`src/rtl/pipeline_hazard_controller_pkg.sv`:
```
// Shared types and encodings for the pipeline hazard controller and its sub-blocks.
package pipe_ctrl_pkg;

  localparam int ADDR_W_DEF   = 12;
  localparam int REG_ID_W_DEF = 3;

  typedef enum logic [1:0] {
    RUN      = 2'd0,
    RET_POP  = 2'd1,
    RET_WAIT = 2'd2,
    RET_JMP  = 2'd3
  } state_t;

  localparam logic [1:0] PC_SRC_PLUS1  = 2'b00;
  localparam logic [1:0] PC_SRC_TARGET = 2'b01;
  localparam logic [1:0] PC_SRC_STACK  = 2'b10;

endpackage

```
`src/rtl/pipeline_hazard_controller_hazard_detect.sv`:
```
// Combinational load-use and flag-use hazard compare between the ID and EX stages.
module hazard_detect #(
  parameter int REG_ID_W = pipe_ctrl_pkg::REG_ID_W_DEF
) (
  input  logic [REG_ID_W-1:0] id_rs,
  input  logic [REG_ID_W-1:0] id_rt,
  input  logic                id_uses_rs,
  input  logic                id_uses_rt,
  input  logic                id_branch,
  input  logic                ex_mem_read,
  input  logic [REG_ID_W-1:0] ex_rd,
  input  logic                ex_sets_flags,
  output logic                stall_lu,
  output logic                stall_flag
);

  logic rs_match;
  logic rt_match;

  assign rs_match   = id_uses_rs && (id_rs == ex_rd);
  assign rt_match   = id_uses_rt && (id_rt == ex_rd);
  assign stall_lu   = ex_mem_read && (rs_match || rt_match);
  // A branch cannot resolve until the flag-setting instruction ahead of it has written C/Z.
  assign stall_flag = id_branch && ex_sets_flags;

endmodule

```
`src/rtl/pipeline_hazard_controller.sv`:
```
// Pipeline stall/flush/PC-source controller with a multi-cycle return sequence.
// Optional HAZARD_PERF_CNT_EN adds saturating stall and flush counters.
module pipeline_hazard_controller
  import pipe_ctrl_pkg::*;
#(
  parameter int ADDR_W   = ADDR_W_DEF,
  parameter int REG_ID_W = REG_ID_W_DEF,
  parameter int RET_LAT  = 1
) (
  input  logic                clk,
  input  logic                rst,
  input  logic [REG_ID_W-1:0] id_rs,
  input  logic [REG_ID_W-1:0] id_rt,
  input  logic                id_uses_rs,
  input  logic                id_uses_rt,
  input  logic                id_jump,
  input  logic                id_branch,
  input  logic                id_cond_true,
  input  logic                id_call,
  input  logic                id_ret,
  input  logic [ADDR_W-1:0]   id_target,
  input  logic [ADDR_W-1:0]   stack_out,
  input  logic                ex_mem_read,
  input  logic [REG_ID_W-1:0] ex_rd,
  input  logic                ex_sets_flags,
  output logic                pc_ld,
  output logic [1:0]          pc_sel,
  output logic [ADDR_W-1:0]   next_pc_redirect,
  output logic                pr1_ld,
  output logic                pr1_flush,
  output logic                pr2_bubble,
  output logic                push_stack,
  output logic                pop_stack,
  output logic                busy
`ifdef HAZARD_PERF_CNT_EN
  ,
  output logic [15:0]         stall_cnt,
  output logic [15:0]         flush_cnt
`endif
);

  localparam int RET_CNT_W = 2;

  state_t               state;
  state_t               next_state;
  logic [RET_CNT_W-1:0] ret_cnt;
  logic [RET_CNT_W-1:0] ret_cnt_nxt;
  logic                 stall_lu;
  logic                 stall_flag;
  logic                 stall;

  hazard_detect #(
    .REG_ID_W (REG_ID_W)
  ) u_hazard_detect (
    .id_rs         (id_rs),
    .id_rt         (id_rt),
    .id_uses_rs    (id_uses_rs),
    .id_uses_rt    (id_uses_rt),
    .id_branch     (id_branch),
    .ex_mem_read   (ex_mem_read),
    .ex_rd         (ex_rd),
    .ex_sets_flags (ex_sets_flags),
    .stall_lu      (stall_lu),
    .stall_flag    (stall_flag)
  );

  // NOTE: state registers use non-blocking assignments so every flop samples pre-edge values.
  always_ff @(posedge clk) begin
    if (rst) begin
      state   <= RUN;
      ret_cnt <= '0;
    end else begin
      state   <= next_state;
      ret_cnt <= ret_cnt_nxt;
    end
  end

  always_comb begin
    // NOTE: every output gets a default first so no path through the case infers a latch.
    next_state  = state;
    ret_cnt_nxt = ret_cnt;
    stall       = 1'b0;
    pc_ld       = 1'b0;
    pc_sel      = PC_SRC_PLUS1;
    pr1_ld      = 1'b0;
    pr1_flush   = 1'b0;
    pr2_bubble  = 1'b0;
    push_stack  = 1'b0;
    pop_stack   = 1'b0;
    busy        = (state != RUN);

    unique case (state)
      RUN: begin
        if (stall_lu || stall_flag) begin
          stall      = 1'b1;
          pr2_bubble = 1'b1;
        end else if (id_ret) begin
          pr1_flush  = 1'b1;
          pop_stack  = 1'b1;
          next_state = RET_POP;
        end else if (id_jump || id_call || (id_branch && id_cond_true)) begin
          pc_sel     = PC_SRC_TARGET;
          pc_ld      = 1'b1;
          pr1_flush  = 1'b1;
          push_stack = id_call;
        end else begin
          pc_ld  = 1'b1;
          pr1_ld = 1'b1;
        end
      end
      RET_POP: begin
        pr1_flush   = 1'b1;
        ret_cnt_nxt = RET_CNT_W'(RET_LAT - 1);
        next_state  = (RET_LAT == 1) ? RET_JMP : RET_WAIT;
      end
      RET_WAIT: begin
        pr1_flush   = 1'b1;
        ret_cnt_nxt = ret_cnt - 1'b1;
        if (ret_cnt == RET_CNT_W'(1)) next_state = RET_JMP;
      end
      RET_JMP: begin
        pc_sel     = PC_SRC_STACK;
        pc_ld      = 1'b1;
        pr1_flush  = 1'b1;
        next_state = RUN;
      end
      default: next_state = RUN;
    endcase

    // Reset forces the pipeline quiet regardless of what the FSM would decode.
    if (rst) begin
      stall      = 1'b0;
      pc_ld      = 1'b0;
      pc_sel     = PC_SRC_PLUS1;
      pr1_ld     = 1'b0;
      pr1_flush  = 1'b1;
      pr2_bubble = 1'b1;
      push_stack = 1'b0;
      pop_stack  = 1'b0;
      busy       = 1'b0;
    end
  end

  assign next_pc_redirect = (state == RET_JMP) ? stack_out : id_target;

`ifdef HAZARD_PERF_CNT_EN
  always_ff @(posedge clk) begin
    if (rst) begin
      stall_cnt <= '0;
      flush_cnt <= '0;
    end else begin
      if (stall && (stall_cnt != 16'hFFFF))     stall_cnt <= stall_cnt + 16'd1;
      if (pr1_flush && (flush_cnt != 16'hFFFF)) flush_cnt <= flush_cnt + 16'd1;
    end
  end
`endif

endmodule

```
`config.mk`:
```
export PLATFORM = asap7
export DESIGN_NAME = pipeline_hazard_controller
export DESIGN_NICKNAME = d
export VERILOG_FILES = /design/src/rtl/pipeline_hazard_controller_pkg.sv /design/src/rtl/pipeline_hazard_controller_hazard_detect.sv /design/src/rtl/pipeline_hazard_controller.sv
export SDC_FILE = /design/constraint.sdc
export NUM_CORES = 1
export LEC_CHECK = 0
export BUFFER_PORTS_ARGS = -buffer_cell BUFx2_ASAP7_75t_R
export CAP_MARGIN = 20
export CORE_MARGIN = 2
export CORE_UTILIZATION = 42
export CORNER = TC
export DETAILED_ROUTE_END_ITERATION = 7
export GPL_ROUTABILITY_DRIVEN = 0
export HOLD_SLACK_MARGIN = 2.0
export PLACE_DENSITY_LB_ADDON = 0.15
export SLEW_MARGIN = 20
export SYNTH_ARGS = -nofsm -noshare
export SYNTH_HDL_FRONTEND = slang
export SYNTH_HIERARCHICAL = 1
export SYNTH_MINIMUM_KEEP_SIZE = 0
export SYNTH_SLANG_ARGS = --single-unit
```
`constraint.sdc`:
```
# times in ps, capacitances in fF
create_clock -name clk -period 520 [get_ports clk]
set_clock_uncertainty 20 [all_clocks]
set_input_delay 26 -clock clk [delete_from_list [all_inputs] [get_ports clk]]
set_output_delay 26 -clock clk [all_outputs]
set_load 3 [all_outputs]
```
-- After elaboration in Yosys (flattened, before gate mapping)
Index checks and enable logic that the tools add are counted.
- add/subtract/negate cells: 1
- multiply operators: 0
- divide/modulo/power cells: 0
- order comparisons: 0
- equal/unequal tests: 9
- shifts and indexed selects: 0
- mux-type cells: 38
- bitwise gates (word level): 0
- reduce and logical (&&, ||, !) cells: 14
- operators with widths (cell ; count):
    1-bit 2-to-1 mux ; 28
    12-bit 2-to-1 mux ; 1
    2-bit 2-to-1 mux ; 4
    2-bit case mux with 2 select lines ; 2
    2-bit case mux with 4 select lines ; 1
    3-bit == test ; 2
    2-bit inequality test (second input constant) ; 3
    1-bit logical AND ; 5
    2-bit by 1-bit == test with 1-bit output (second input constant) ; 2
    2-bit == test (second input constant) ; 2
    1-bit logical OR ; 4
    1-bit case mux with 2 select lines ; 2
    2-bit nonzero test ; 2
    3-bit AND reduction ; 1
    3-bit OR reduction ; 1
    2-bit logical NOT ; 1
    2-bit by 1-bit subtractor with 2-bit output (second input constant) ; 1
- register bits after elaboration: 4
- latch bits: 0
- memory bits (writable): 0
- memory bits (read-only): 0
- input port bits: 44
- output and inout port bits: 21
- logic and storage cells: 64
- memories kept: 0

-- Longest topological paths before layout
Gate-level depths: netlist of run 1.
- word-level depth: 8
- depth in mapped cells: 6
- depth with buffers taken out: 6

-- By module
The synthesis of run 1 kept the hierarchy.
- by module, submodules not included (module ; times used ; cells each ; area an instance (um2) ; sequential area each (um2)):
    pipeline_hazard_controller ; 1 ; 67 ; 7.888 ; 1.166
    hazard_detect ; 1 ; 10 ; 1.414 ; 0.000

-- Least setup slack after synthesis of run 1
No wires, ideal clock.
- path kind: input to output
- start: input port id_rt[0]
- end: output port pc_ld
- data arrival time: 190.8 ps
- required time: 474.0 ps
- setup slack: 283.2 ps
- stages on the path: 6
- buffers on the path: 0
- cells stage by stage: XNOR2x2 -> AND4x1 -> OA21x2 -> NOR2x1 -> AND4x2 -> OR2x6
- word-level cells in the longest chain between the ends: 8
- RTL lines (what ; line ; source):
    start: declaration ; pipeline_hazard_controller.sv:13 ; input logic [REG_ID_W-1:0] id_rt,
    3-bit == test ; pipeline_hazard_controller_hazard_detect.sv:21 ; assign rt_match = id_uses_rt && (id_rt == ex_rd);
    1-bit logical AND ; pipeline_hazard_controller_hazard_detect.sv:21 ;
    1-bit logical OR ; pipeline_hazard_controller_hazard_detect.sv:22 ; assign stall_lu = ex_mem_read && (rs_match || rt_match);
    1-bit logical AND ; pipeline_hazard_controller_hazard_detect.sv:22 ;
    named net stall_lu ; pipeline_hazard_controller.sv:48 ; logic stall_lu;
    1-bit logical OR ; pipeline_hazard_controller.sv:94 ; if (stall_lu || stall_flag) begin
    1-bit 2-to-1 mux ; pipeline_hazard_controller.sv:94 ;
    1-bit case mux with 2 select lines ; pipeline_hazard_controller.sv:92 ; unique case (state)
    1-bit 2-to-1 mux ; pipeline_hazard_controller.sv:131 ; if (rst) begin
    end: declaration ; pipeline_hazard_controller.sv:26 ; output logic pc_ld,
The timed path passes the listed nets, and every way through them passes these cells.

-- Worst setup path in the final report of run 1
- start: register state[0]
- end: output port pc_ld
- word-level cells in the longest chain between the ends: 3
- elaborated cells between the ends (all ways): 4
- classes of those cells: eq/ne: 1; mux: 2; reduce/logical: 1
- RTL lines (what ; line ; source):
    start: declaration ; pipeline_hazard_controller.sv:44 ; state_t state;
    start signal: assignment ; pipeline_hazard_controller.sv:73 ; state <= next_state;
    2-bit == test or 2-bit logical NOT (tied branches) ; pipeline_hazard_controller.sv:92 ;
    1-bit case mux with 2 select lines (*) ; pipeline_hazard_controller.sv:92 ;
    1-bit 2-to-1 mux (*) ; pipeline_hazard_controller.sv:131 ;
Mark *: on every way between the ends. The rest lies on a longest branch, timed or not.

==> results.md, run 1 <==
- Outcome: completed
- Synthesized net count: 121
- Avg WL per Cell: 1.88 microns
- CTS H-tree lvls: 1
- Total CTS buffers: 3
- P_leak: 13.2 nW
- PD cells: 3960 mW/mm^2
- Final hold violation count: 0
- Routing usage on M3: 0.0739
- First-pass GRT wire length: 487 microns
- Max transition margin: 0.683
- Slew @ Worst Pin: 102 ps
- CP max stage cell: DFFHQNx1
- Drt first pass iters: 4
- Core Footprint: 20.1 sq um
- CP required: 474 ps
- Placed wire-length estimate: 298 microns
- Placed inst area: 14.1 sq um
- Post-Place Cells: 169
- Final ANT Viol Nets: 0
- Worst path arrival time: 257 ps
- Worst-path fanout max: 13
- Setup TNS: 0 ps
- Crit path max-delay family: simple AND/OR/NAND/NOR gates
- Maximum vdd ir drop: 1.36 mV
- HP Class: input port to flip-flop
- Max-slew violation count: 0
- Share of cells above drive strength 1: 0.764
- Via density per instance: 5.52
- CP bufs+invs: 1
- Setup Crit Path Kind: flip-flop to output pin
- Number of global-route vias before repair: 969
- Number of fill cells in the layout: 131
- Die Span Y: 8.71 microns
- WL final: 324 microns
- Top_reg_cell synth: DFFHQNx1
- Clock latency on the worst-skew pair: 35 ps
- Post-route DRC: 0
- GRT busiest layer: M2
- RSZ-0062 raised after global routing: false
- GRT M2 Usage: 0.0948
- Post-CTS Resized: 0
- Port Buffer Count: 64
- Maxcap violations: 0
- Hold_buf cts: 0
- Root Driver: BUFx2
- CP endpoint kind: output pin
- Synth Register Bits: 4
- Die ar.: 75.8 sq um
- Clock tree buffer depth: 2
- Tmin final: 303 ps
- Tot Pwr: 56.9 uW
- Clock Sink Count: 4
- Routed via count: 949
- Crit-path cells: NOR2x2, AND2x2, OR2x6, BUFx2
- Row count: 16
- Min Hold Slack: 17.3 ps
- Most common cell after layout, fill and taps aside: BUFx2
- CP max stage delay: 92 ps
- Layout area overhead: 54.4%
- Mean post-synth cell area: 0.121 sq um
- Yosys cell types: 25
- Die width: 8.71 microns
- Iter 0 DRT Violations: 17
- Tcrit/Tclk final: 0.583
- Ports: 65
- Clock-pin transition on the worst setup and hold timing paths: 11 ps
- M4 GRT Util: 0.0511
- Antenna cell count: 0
- Setup WS pre-CTS: 236 ps
- Seq/Total Area, Yosys: 0.125
- Setup slack after layout: 217 ps
- Nets: 186
- Total global-route track usage: 0.0506
- Startpoint type of the worst setup path: flip-flop
- Synth warnings: 33
- CTS tree: done
- Final setup violation count: 0
- Core Util, Final: 0.716
- Syn Std Cell Area: 9.30 sq um
- Commonest non-fill, non-tap cells in the layout: 67 x BUFx2, 16 x AND2x2, 7 x AO21x2, 7 x AO21x1, 5 x INVx1
- Largest net degree at the start of global routing: 14
- Total congestion overflow: 0
- Design Area, Final: 14.4 sq um
- Asr flop ratio synth: 0
- Starting Density: 0.464
- Non-Filler Instances: 172
- Fmax: 3300 MHz
- Cell count after synthesis: 77
- Postcts setup bufs: 0
logic make-up after synthesis:
kind of cell / Yosys count / share of synthesized area
AND/OR/NAND/NOR: 35 / 0.386
AO/OA/AOI/OAI: 22 / 0.257
buffers and inverters: 9 / 0.105
XOR/XNOR: 7 / 0.127
flip-flops: 4 / 0.125
cell type report:
cell class | count | area [sq um] | area share
multi-input combinational | 64 | 7.16 | 0.498
timing repair buffer | 64 | 4.67 | 0.325
sequential | 4 | 1.17 | 0.0812
tap | 32 | 0.933 | 0.0650
clock buffer | 3 | 0.219 | 0.0152
inverter | 5 | 0.219 | 0.0152
cell usage after synthesis (2+ instances only):
library cell | number | area (sq um)
INVx1 | 5 | 0.219
XNOR2x1 | 4 | 0.700
AND3x1 | 3 | 0.262
AND2x4 | 3 | 0.437
NOR2x1 | 2 | 0.175
DFFHQNx1 | 4 | 1.17
XNOR2x2 | 3 | 0.481
AND4x1 | 2 | 0.204
AND2x2 | 16 | 1.40
AOI211x1 | 3 | 0.525
AO21x1 | 7 | 0.612
AO21x2 | 7 | 0.714
BUFx12f | 2 | 0.525
AND4x2 | 3 | 0.350
OA21x2 | 3 | 0.306
flip-flops by register name, indices dropped and copies added (netlist names):
signal and flops:
ret_cnt 2, state 2
where the power goes:
| part | total [mW] | internal (mW) | switching (mW) |
|---|---|---|---|
| clock network | 0.00976 | 0.00581 | 0.00395 |
| logic | 0.0327 | 0.0186 | 0.0141 |
| registers | 0.0145 | 0.0113 | 0.00319 |
| total | 0.0569 | 0.0357 | 0.0213 |
worst paths after layout:
kind | to | cells past startpoint | slack [ps] | startpoint
worst max-delay path | pc_ld | 4 | 217 | state[0]
worst min-delay path | state[1] | 3 | 17 | rst
worst max register to register | state[1] | 2 | 311 | state[0]
worst min register to register | ret_cnt[1] | 2 | 75 | ret_cnt[1]
metal layers:
layer  wire [microns]  vias up
M1                  -      387
M2                110      442
M3                102       88
M4                 71       32
M5                 39        0
M6                  0        0
M7                  0        -
worst register-to-register path, stage by stage (launching register included):
cell and delay, ps:
DFFHQNx1 92, OR2x2 56, AND3x1 29
Power figures use the tool's default switching activity.
==> inputs of run 2 (changes only) <==
--- a/config.mk
+++ b/config.mk
@@ -8,7 +8,7 @@
 export BUFFER_PORTS_ARGS = -buffer_cell BUFx2_ASAP7_75t_R
 export CAP_MARGIN = 20
 export CORE_MARGIN = 2
-export CORE_UTILIZATION = 42
+export CORE_UTILIZATION = 35
 export CORNER = TC
 export DETAILED_ROUTE_END_ITERATION = 7
 export GPL_ROUTABILITY_DRIVEN = 0
==> constraint.sdc (replaced) <==
# times in ps, capacitances in fF
create_clock -name clk -period 260 [get_ports clk]
set_clock_uncertainty 20 [all_clocks]
set_input_delay 13 -clock clk [delete_from_list [all_inputs] [get_ports clk]]
set_output_delay 13 -clock clk [all_outputs]
set_load 3 [all_outputs]
==> run 2 against run 1 <==
Die area increased by 11%. Routed wire length down 1.2%. Combinational power increased by 120%. Register-to-register slack got worse by 260 ps. Critical path type unchanged. Critical endpoint unchanged. Largest cell class unchanged.
==> results.md, run 2 (same netlist as run 1, synthesis figures left out) <==
- GRT M2 Usage: 0.0606 (was 0.0948)
- Avg WL per Cell: 1.77 microns (was 1.88 microns)
- Design Area, Final: 15.0 sq um (was 14.4 sq um)
- Via density per instance: 5.23 (was 5.52)
- Drt first pass iters: 3 (was 4)
- GRT busiest layer: M3 (was M2)
- CTS tree: done (unchanged)
- Worst path arrival time: 222 ps (was 257 ps)
- Maximum vdd ir drop: 2.72 mV (was 1.36 mV)
- Clock latency on the worst-skew pair: 34 ps (was 35 ps)
- WL final: 320 microns (was 324 microns)
- Maxcap violations: 0 (unchanged)
- Die width: 9.16 microns (was 8.71 microns)
- Setup WS pre-CTS: 11.5 ps (was 236 ps)
- Clock-pin transition on the worst setup and hold timing paths: 10 ps (was 11 ps)
- Antenna cell count: 0 (unchanged)
- CP required: 227 ps (was 474 ps)
- Total congestion overflow: 0 (unchanged)
- Fmax: 3930 MHz
- Die Span Y: 9.16 microns (was 8.71 microns)
- M4 GRT Util: 0.0472 (was 0.0511)
- Layout area overhead: 61.0% (was 54.4%)
- Clock Sink Count: 4 (unchanged)
- Number of global-route vias before repair: 981 (was 969)
- Post-route DRC: 0 (unchanged)
- Clock tree buffer depth: 2 (unchanged)
- HP Class: input port to flip-flop (unchanged)
- PD cells: 7900 mW/mm^2 (was 3960 mW/mm^2)
- Placed wire-length estimate: 296 microns (was 298 microns)
- Startpoint type of the worst setup path: flip-flop (unchanged)
- Min Hold Slack: 5.51 ps (was 17.3 ps)
- Worst-path fanout max: 3 (was 13)
- Root Driver: BUFx2 (unchanged)
- Final setup violation count: 0 (unchanged)
- CP endpoint kind: output pin (unchanged)
- Setup TNS: 0 ps (unchanged)
- Routing usage on M3: 0.0828 (was 0.0739)
- Non-Filler Instances: 181 (was 172)
- Largest net degree at the start of global routing: 14 (unchanged)
- P_leak: 14.1 nW (was 13.2 nW)
- Setup Crit Path Kind: flip-flop to output pin (unchanged)
- Max transition margin: 0.807 (was 0.683)
- RSZ-0062 raised after global routing: true (was false)
- Port Buffer Count: 64 (unchanged)
- Post-Place Cells: 177 (was 169)
- Tcrit/Tclk final: 0.979
- Starting Density: 0.377 (was 0.464)
- Total CTS buffers: 3 (unchanged)
- Tmin final: 255 ps
- Max-slew violation count: 0 (unchanged)
- Total global-route track usage: 0.0460 (was 0.0506)
- Nets: 191 (was 186)
- Commonest non-fill, non-tap cells in the layout: 64 x BUFx2, 16 x AND2x2, 8 x BUFx3 (was 67 x BUFx2, 16 x AND2x2, 7 x AO21x2, 7 x AO21x1, 5 x INVx1)
- Outcome: completed (unchanged)
- Routed via count: 947 (was 949)
- Share of cells above drive strength 1: 0.779 (was 0.764)
- Iter 0 DRT Violations: 12 (was 17)
- Slew @ Worst Pin: 61.8 ps (was 102 ps)
- Die ar.: 83.8 sq um (was 75.8 sq um)
- Final ANT Viol Nets: 0 (unchanged)
- CTS H-tree lvls: 1 (unchanged)
- Row count: 18 (was 16)
- Largest regs: ret_cnt (2), state (2) (unchanged)
- First-pass GRT wire length: 491 microns (was 487 microns)
- Setup slack after layout: 5.48 ps (was 217 ps)
- Final hold violation count: 0 (unchanged)
- Placed inst area: 14.6 sq um (was 14.1 sq um)
- Ports: 65 (unchanged)
- Most common cell after layout, fill and taps aside: BUFx2 (unchanged)
- Core Footprint: 24.7 sq um (was 20.1 sq um)
run 2: worst paths after layout:
kind	slack, ps	startpoint	endpoint	cells after the start
min reg2reg	74	ret_cnt[1]	ret_cnt[1]	2
max	5	state[1]	pc_ld	5
max reg2reg	51	state[0]	ret_cnt[0]	4
min	6	rst	state[1]	3
run 2: per-stage QoR:
step	total power, mW	util
after floorplan	0.0783	-
after global placement	0.0985	0.592
after detailed placement	0.0990	0.592
after CTS	0.119	0.605
after global routing	0.123	0.607
final	0.118	0.607
run 2: power by group:
part	leakage [nW]	switching, mW	internal, mW	total, mW
sequential	0.951	0.00370	0.0227	0.0264
combinational	13.0	0.0316	0.0414	0.0729
clock	0.205	0.00738	0.0116	0.0190
run 2: timing repair:
item | in CTS | in global routing
resized for setup | 1 | 3
cloned | 0 | 0
setup buffers | 1 | 0
hold buffers | 0 | 0
setup endpoints to repair | 16 | 3
pin swaps | 1 | 0
run 2: worst max-delay path, stage by stage, from the launching register on:
cell and delay [ps]:
DFFHQNx1 56, BUFx3 26, AND2x4 20, AND4x2 40, OR2x6 24, BUFx3 19
run 2: per-layer routing:
metal | share of wire | vias up | wire (microns)
M1 | - | 396 | -
M2 | 0.26 | 419 | 84
M3 | 0.39 | 89 | 125
M4 | 0.21 | 43 | 66
M5 | 0.14 | 0 | 44
M6 | 0 | 0 | 0
M7 | 0 | - | 0
run 2: layout make-up:
cell class	instances	area (sq um)
Inverter	5	0.219
Tap cell	36	1.05
Clock buffer	3	0.219
Timing Repair Buffer	69	5.15
Sequential cell	4	1.18
Fill cell	163	9.70
Multi-Input combinational cell	64	7.16
==> inputs of run 3 (changes only) <==
--- a/config.mk
+++ b/config.mk
@@ -14,6 +14,8 @@
 export GPL_ROUTABILITY_DRIVEN = 0
 export HOLD_SLACK_MARGIN = 2.0
 export PLACE_DENSITY_LB_ADDON = 0.15
+export RECOVER_POWER = 25
+export SKIP_CTS_REPAIR_TIMING = 1
 export SLEW_MARGIN = 20
 export SYNTH_ARGS = -nofsm -noshare
 export SYNTH_HDL_FRONTEND = slang
==> run 3 against run 2 <==
Total power is essentially flat. Via count shrank 0.42%. Routed wire length shrank 0.63%. Non-clock buffer count is the same. Design area is essentially flat. Largest cell class unchanged. Setup slack gained 0.59 ps. Hold slack lost 0.12 ps.
==> results.md, run 3 (same netlist as run 1, synthesis figures left out) <==
- Outcome: completed (unchanged)
- CP required: 227 ps (about the same)
- Die width: 9.16 microns (unchanged)
- Clock network power share: 0.160 (about the same)
- Crit Reg-Reg Endpoint: ret_cnt[0] (unchanged)
- Clock tree buffer depth: 2 (unchanged)
- Post-route DRC: 0 (unchanged)
- CP endpoint kind: output pin (unchanged)
- Final hold violation count: 0 (unchanged)
- Die ar.: 83.8 sq um (unchanged)
- Final ANT Viol Nets: 0 (unchanged)
- Worst r2r path cells: 4 (unchanged)
- Total CTS buffers: 3 (unchanged)
- Ports: 65 (unchanged)
- CTS tree: done (unchanged)
- Startpoint type of the worst setup path: flip-flop (unchanged)
- Min Hold Slack: 5.39 ps (was 5.51 ps)
- Placed inst area: 14.6 sq um (unchanged)
- Tmin final: 254 ps (was 255 ps)
- Placed wire-length estimate: 296 microns (unchanged)
- Worst-path fanout max: 3 (unchanged)
- PD cells: 7890 mW/mm^2 (was 7900 mW/mm^2)
- Combinational cell fraction of total power: 0.616 (about the same)
- Design Area, Final: 15.0 sq um (about the same)
- Root Driver: BUFx2 (unchanged)
- Starting Density: 0.377 (unchanged)
- Routed via count: 943 (was 947)
- Clock-pin transition on the worst setup and hold timing paths: 10 ps (about the same)
- Maxcap violations: 0 (unchanged)
- HP Class: input port to flip-flop (unchanged)
- Sw Share: 0.361 (was 0.360)
- Total global-route track usage: 0.0458 (was 0.0460)
- Seq pwr share: 0.223 (about the same)
- Clock latency on the worst-skew pair: 34 ps (about the same)
- Largest net degree at the start of global routing: 14 (unchanged)
- Nets: 191 (unchanged)
- Number of global-route vias before repair: 978 (was 981)
- Antenna cell count: 0 (unchanged)
- Worst path arrival time: 221 ps (was 222 ps)
- Worst reg-to-reg setup slack: 46 ps (was 51 ps)
- Crit path launch: state[1] (unchanged)
- Largest regs: ret_cnt (2), state (2) (unchanged)
- Worst Setup EP: pc_ld (unchanged)
- Layout area overhead: 61.1% (was 61.0%)
- Slew @ Worst Pin: 61.7 ps (was 61.8 ps)
- Setup slack after layout: 6.07 ps (was 5.48 ps)
- Tcrit/Tclk final: 0.977 (was 0.979)
- Max-slew violation count: 0 (unchanged)
- Sw power: 42.7 uW (about the same)
- WL final: 318 microns (was 320 microns)
- Clock Sink Count: 4 (unchanged)
- Max transition margin: 0.807 (about the same)
- Row count: 18 (unchanged)
- Commonest non-fill, non-tap cells in the layout: 65 x BUFx2, 16 x AND2x2, 7 x AO21x2, 7 x AO21x1, 6 x BUFx3 (was 64 x BUFx2, 16 x AND2x2, 8 x BUFx3)
- First-pass GRT wire length: 489 microns (was 491 microns)
- Avg WL per Cell: 1.76 microns (was 1.77 microns)
- Die Span Y: 9.16 microns (unchanged)
- Setup WS pre-CTS: 11.5 ps (unchanged)
- Total congestion overflow: 0 (unchanged)
- Number of fill cells in the layout: 161 (was 163)
- Tot Pwr: 118 uW (about the same)
- Drt first pass iters: 2 (was 3)
- Iter 0 DRT Violations: 18 (was 12)
- Core Footprint: 24.7 sq um (unchanged)
- Most common cell after layout, fill and taps aside: BUFx2 (unchanged)
- Share of cells above drive strength 1: 0.779 (unchanged)
- Final setup violation count: 0 (unchanged)
- Port Buffer Count: 64 (unchanged)
- CTS H-tree lvls: 1 (unchanged)
- Worst r2r src: state[0] (unchanged)
- Via density per instance: 5.21 (was 5.23)
- P_leak: 14.1 nW (about the same)
- Setup Crit Path Kind: flip-flop to output pin (unchanged)
- Internal power: 75.6 uW (was 75.7 uW)
- Maximum vdd ir drop: 2.42 mV (was 2.72 mV)
- Fmax: 3940 MHz (was 3930 MHz)
run 3: changes by cell type in the layout (fill, tap and decap cells not counted):
cell / delta
BUFx2: +1
BUFx4f: +1
BUFx3: -2
run 3: area by class of cell:
type,instances,area (sq um),area share
Timing Repair Buffer,69,5.16,0.344
Tap cell,36,1.05,0.0700
Multi-Input combinational cell,64,7.16,0.478
Clock buffer,3,0.219,0.0146
Sequential cell,4,1.18,0.0788
Inverter,5,0.219,0.0146
run 3: routing by layer:
| layer | GRT usage | vias to the layer above | routed length [microns] |
|---|---|---|---|
| M7 | 0 | - | 0 |
| M6 | 0 | 0 | 0 |
| M5 | 0.0402 | 0 | 44 |
| M3 | 0.0824 | 90 | 124 |
| M1 | - | 396 | - |
| M2 | 0.0601 | 413 | 83 |
| M4 | 0.0472 | 44 | 65 |
run 3: critical path, stage by stage, from the launching register on:
cell	delay [ps]
DFFHQNx1	56
BUFx3	26
AND2x4	20
AND4x2	40
OR2x6	25
BUFx4f	18
run 3: worst min path at each step:
stage	startpoint	cells past startpoint	endpoint
floorplan	rst	2	state[1]
global placement	rst	3	state[1]
detailed placement	rst	3	state[1]
CTS	rst	3	state[1]
global route	rst	3	state[1]
finish	rst	3	state[1]
run 3: power groups by stage:
stage	clock network [mW]	registers, mW	logic (mW)
final	0.0190	0.0264	0.0729
after global routing	0.0203	0.0266	0.0763
after CTS	0.0194	0.0268	0.0720
after detailed placement	0	0.0272	0.0718
after global placement	0	0.0271	0.0714
after floorplan	0	0.0254	0.0529
run 3: through the flow:
step | util | setup TNS (ps) | instances
floorplan | - | 0 | 77
global placement | 0.592 | 0 | 177
detailed placement | 0.592 | 0 | 177
CTS | 0.601 | -84.4 | 180
global route | 0.608 | -0.0901 | 181
finish | 0.608 | 0 | 181
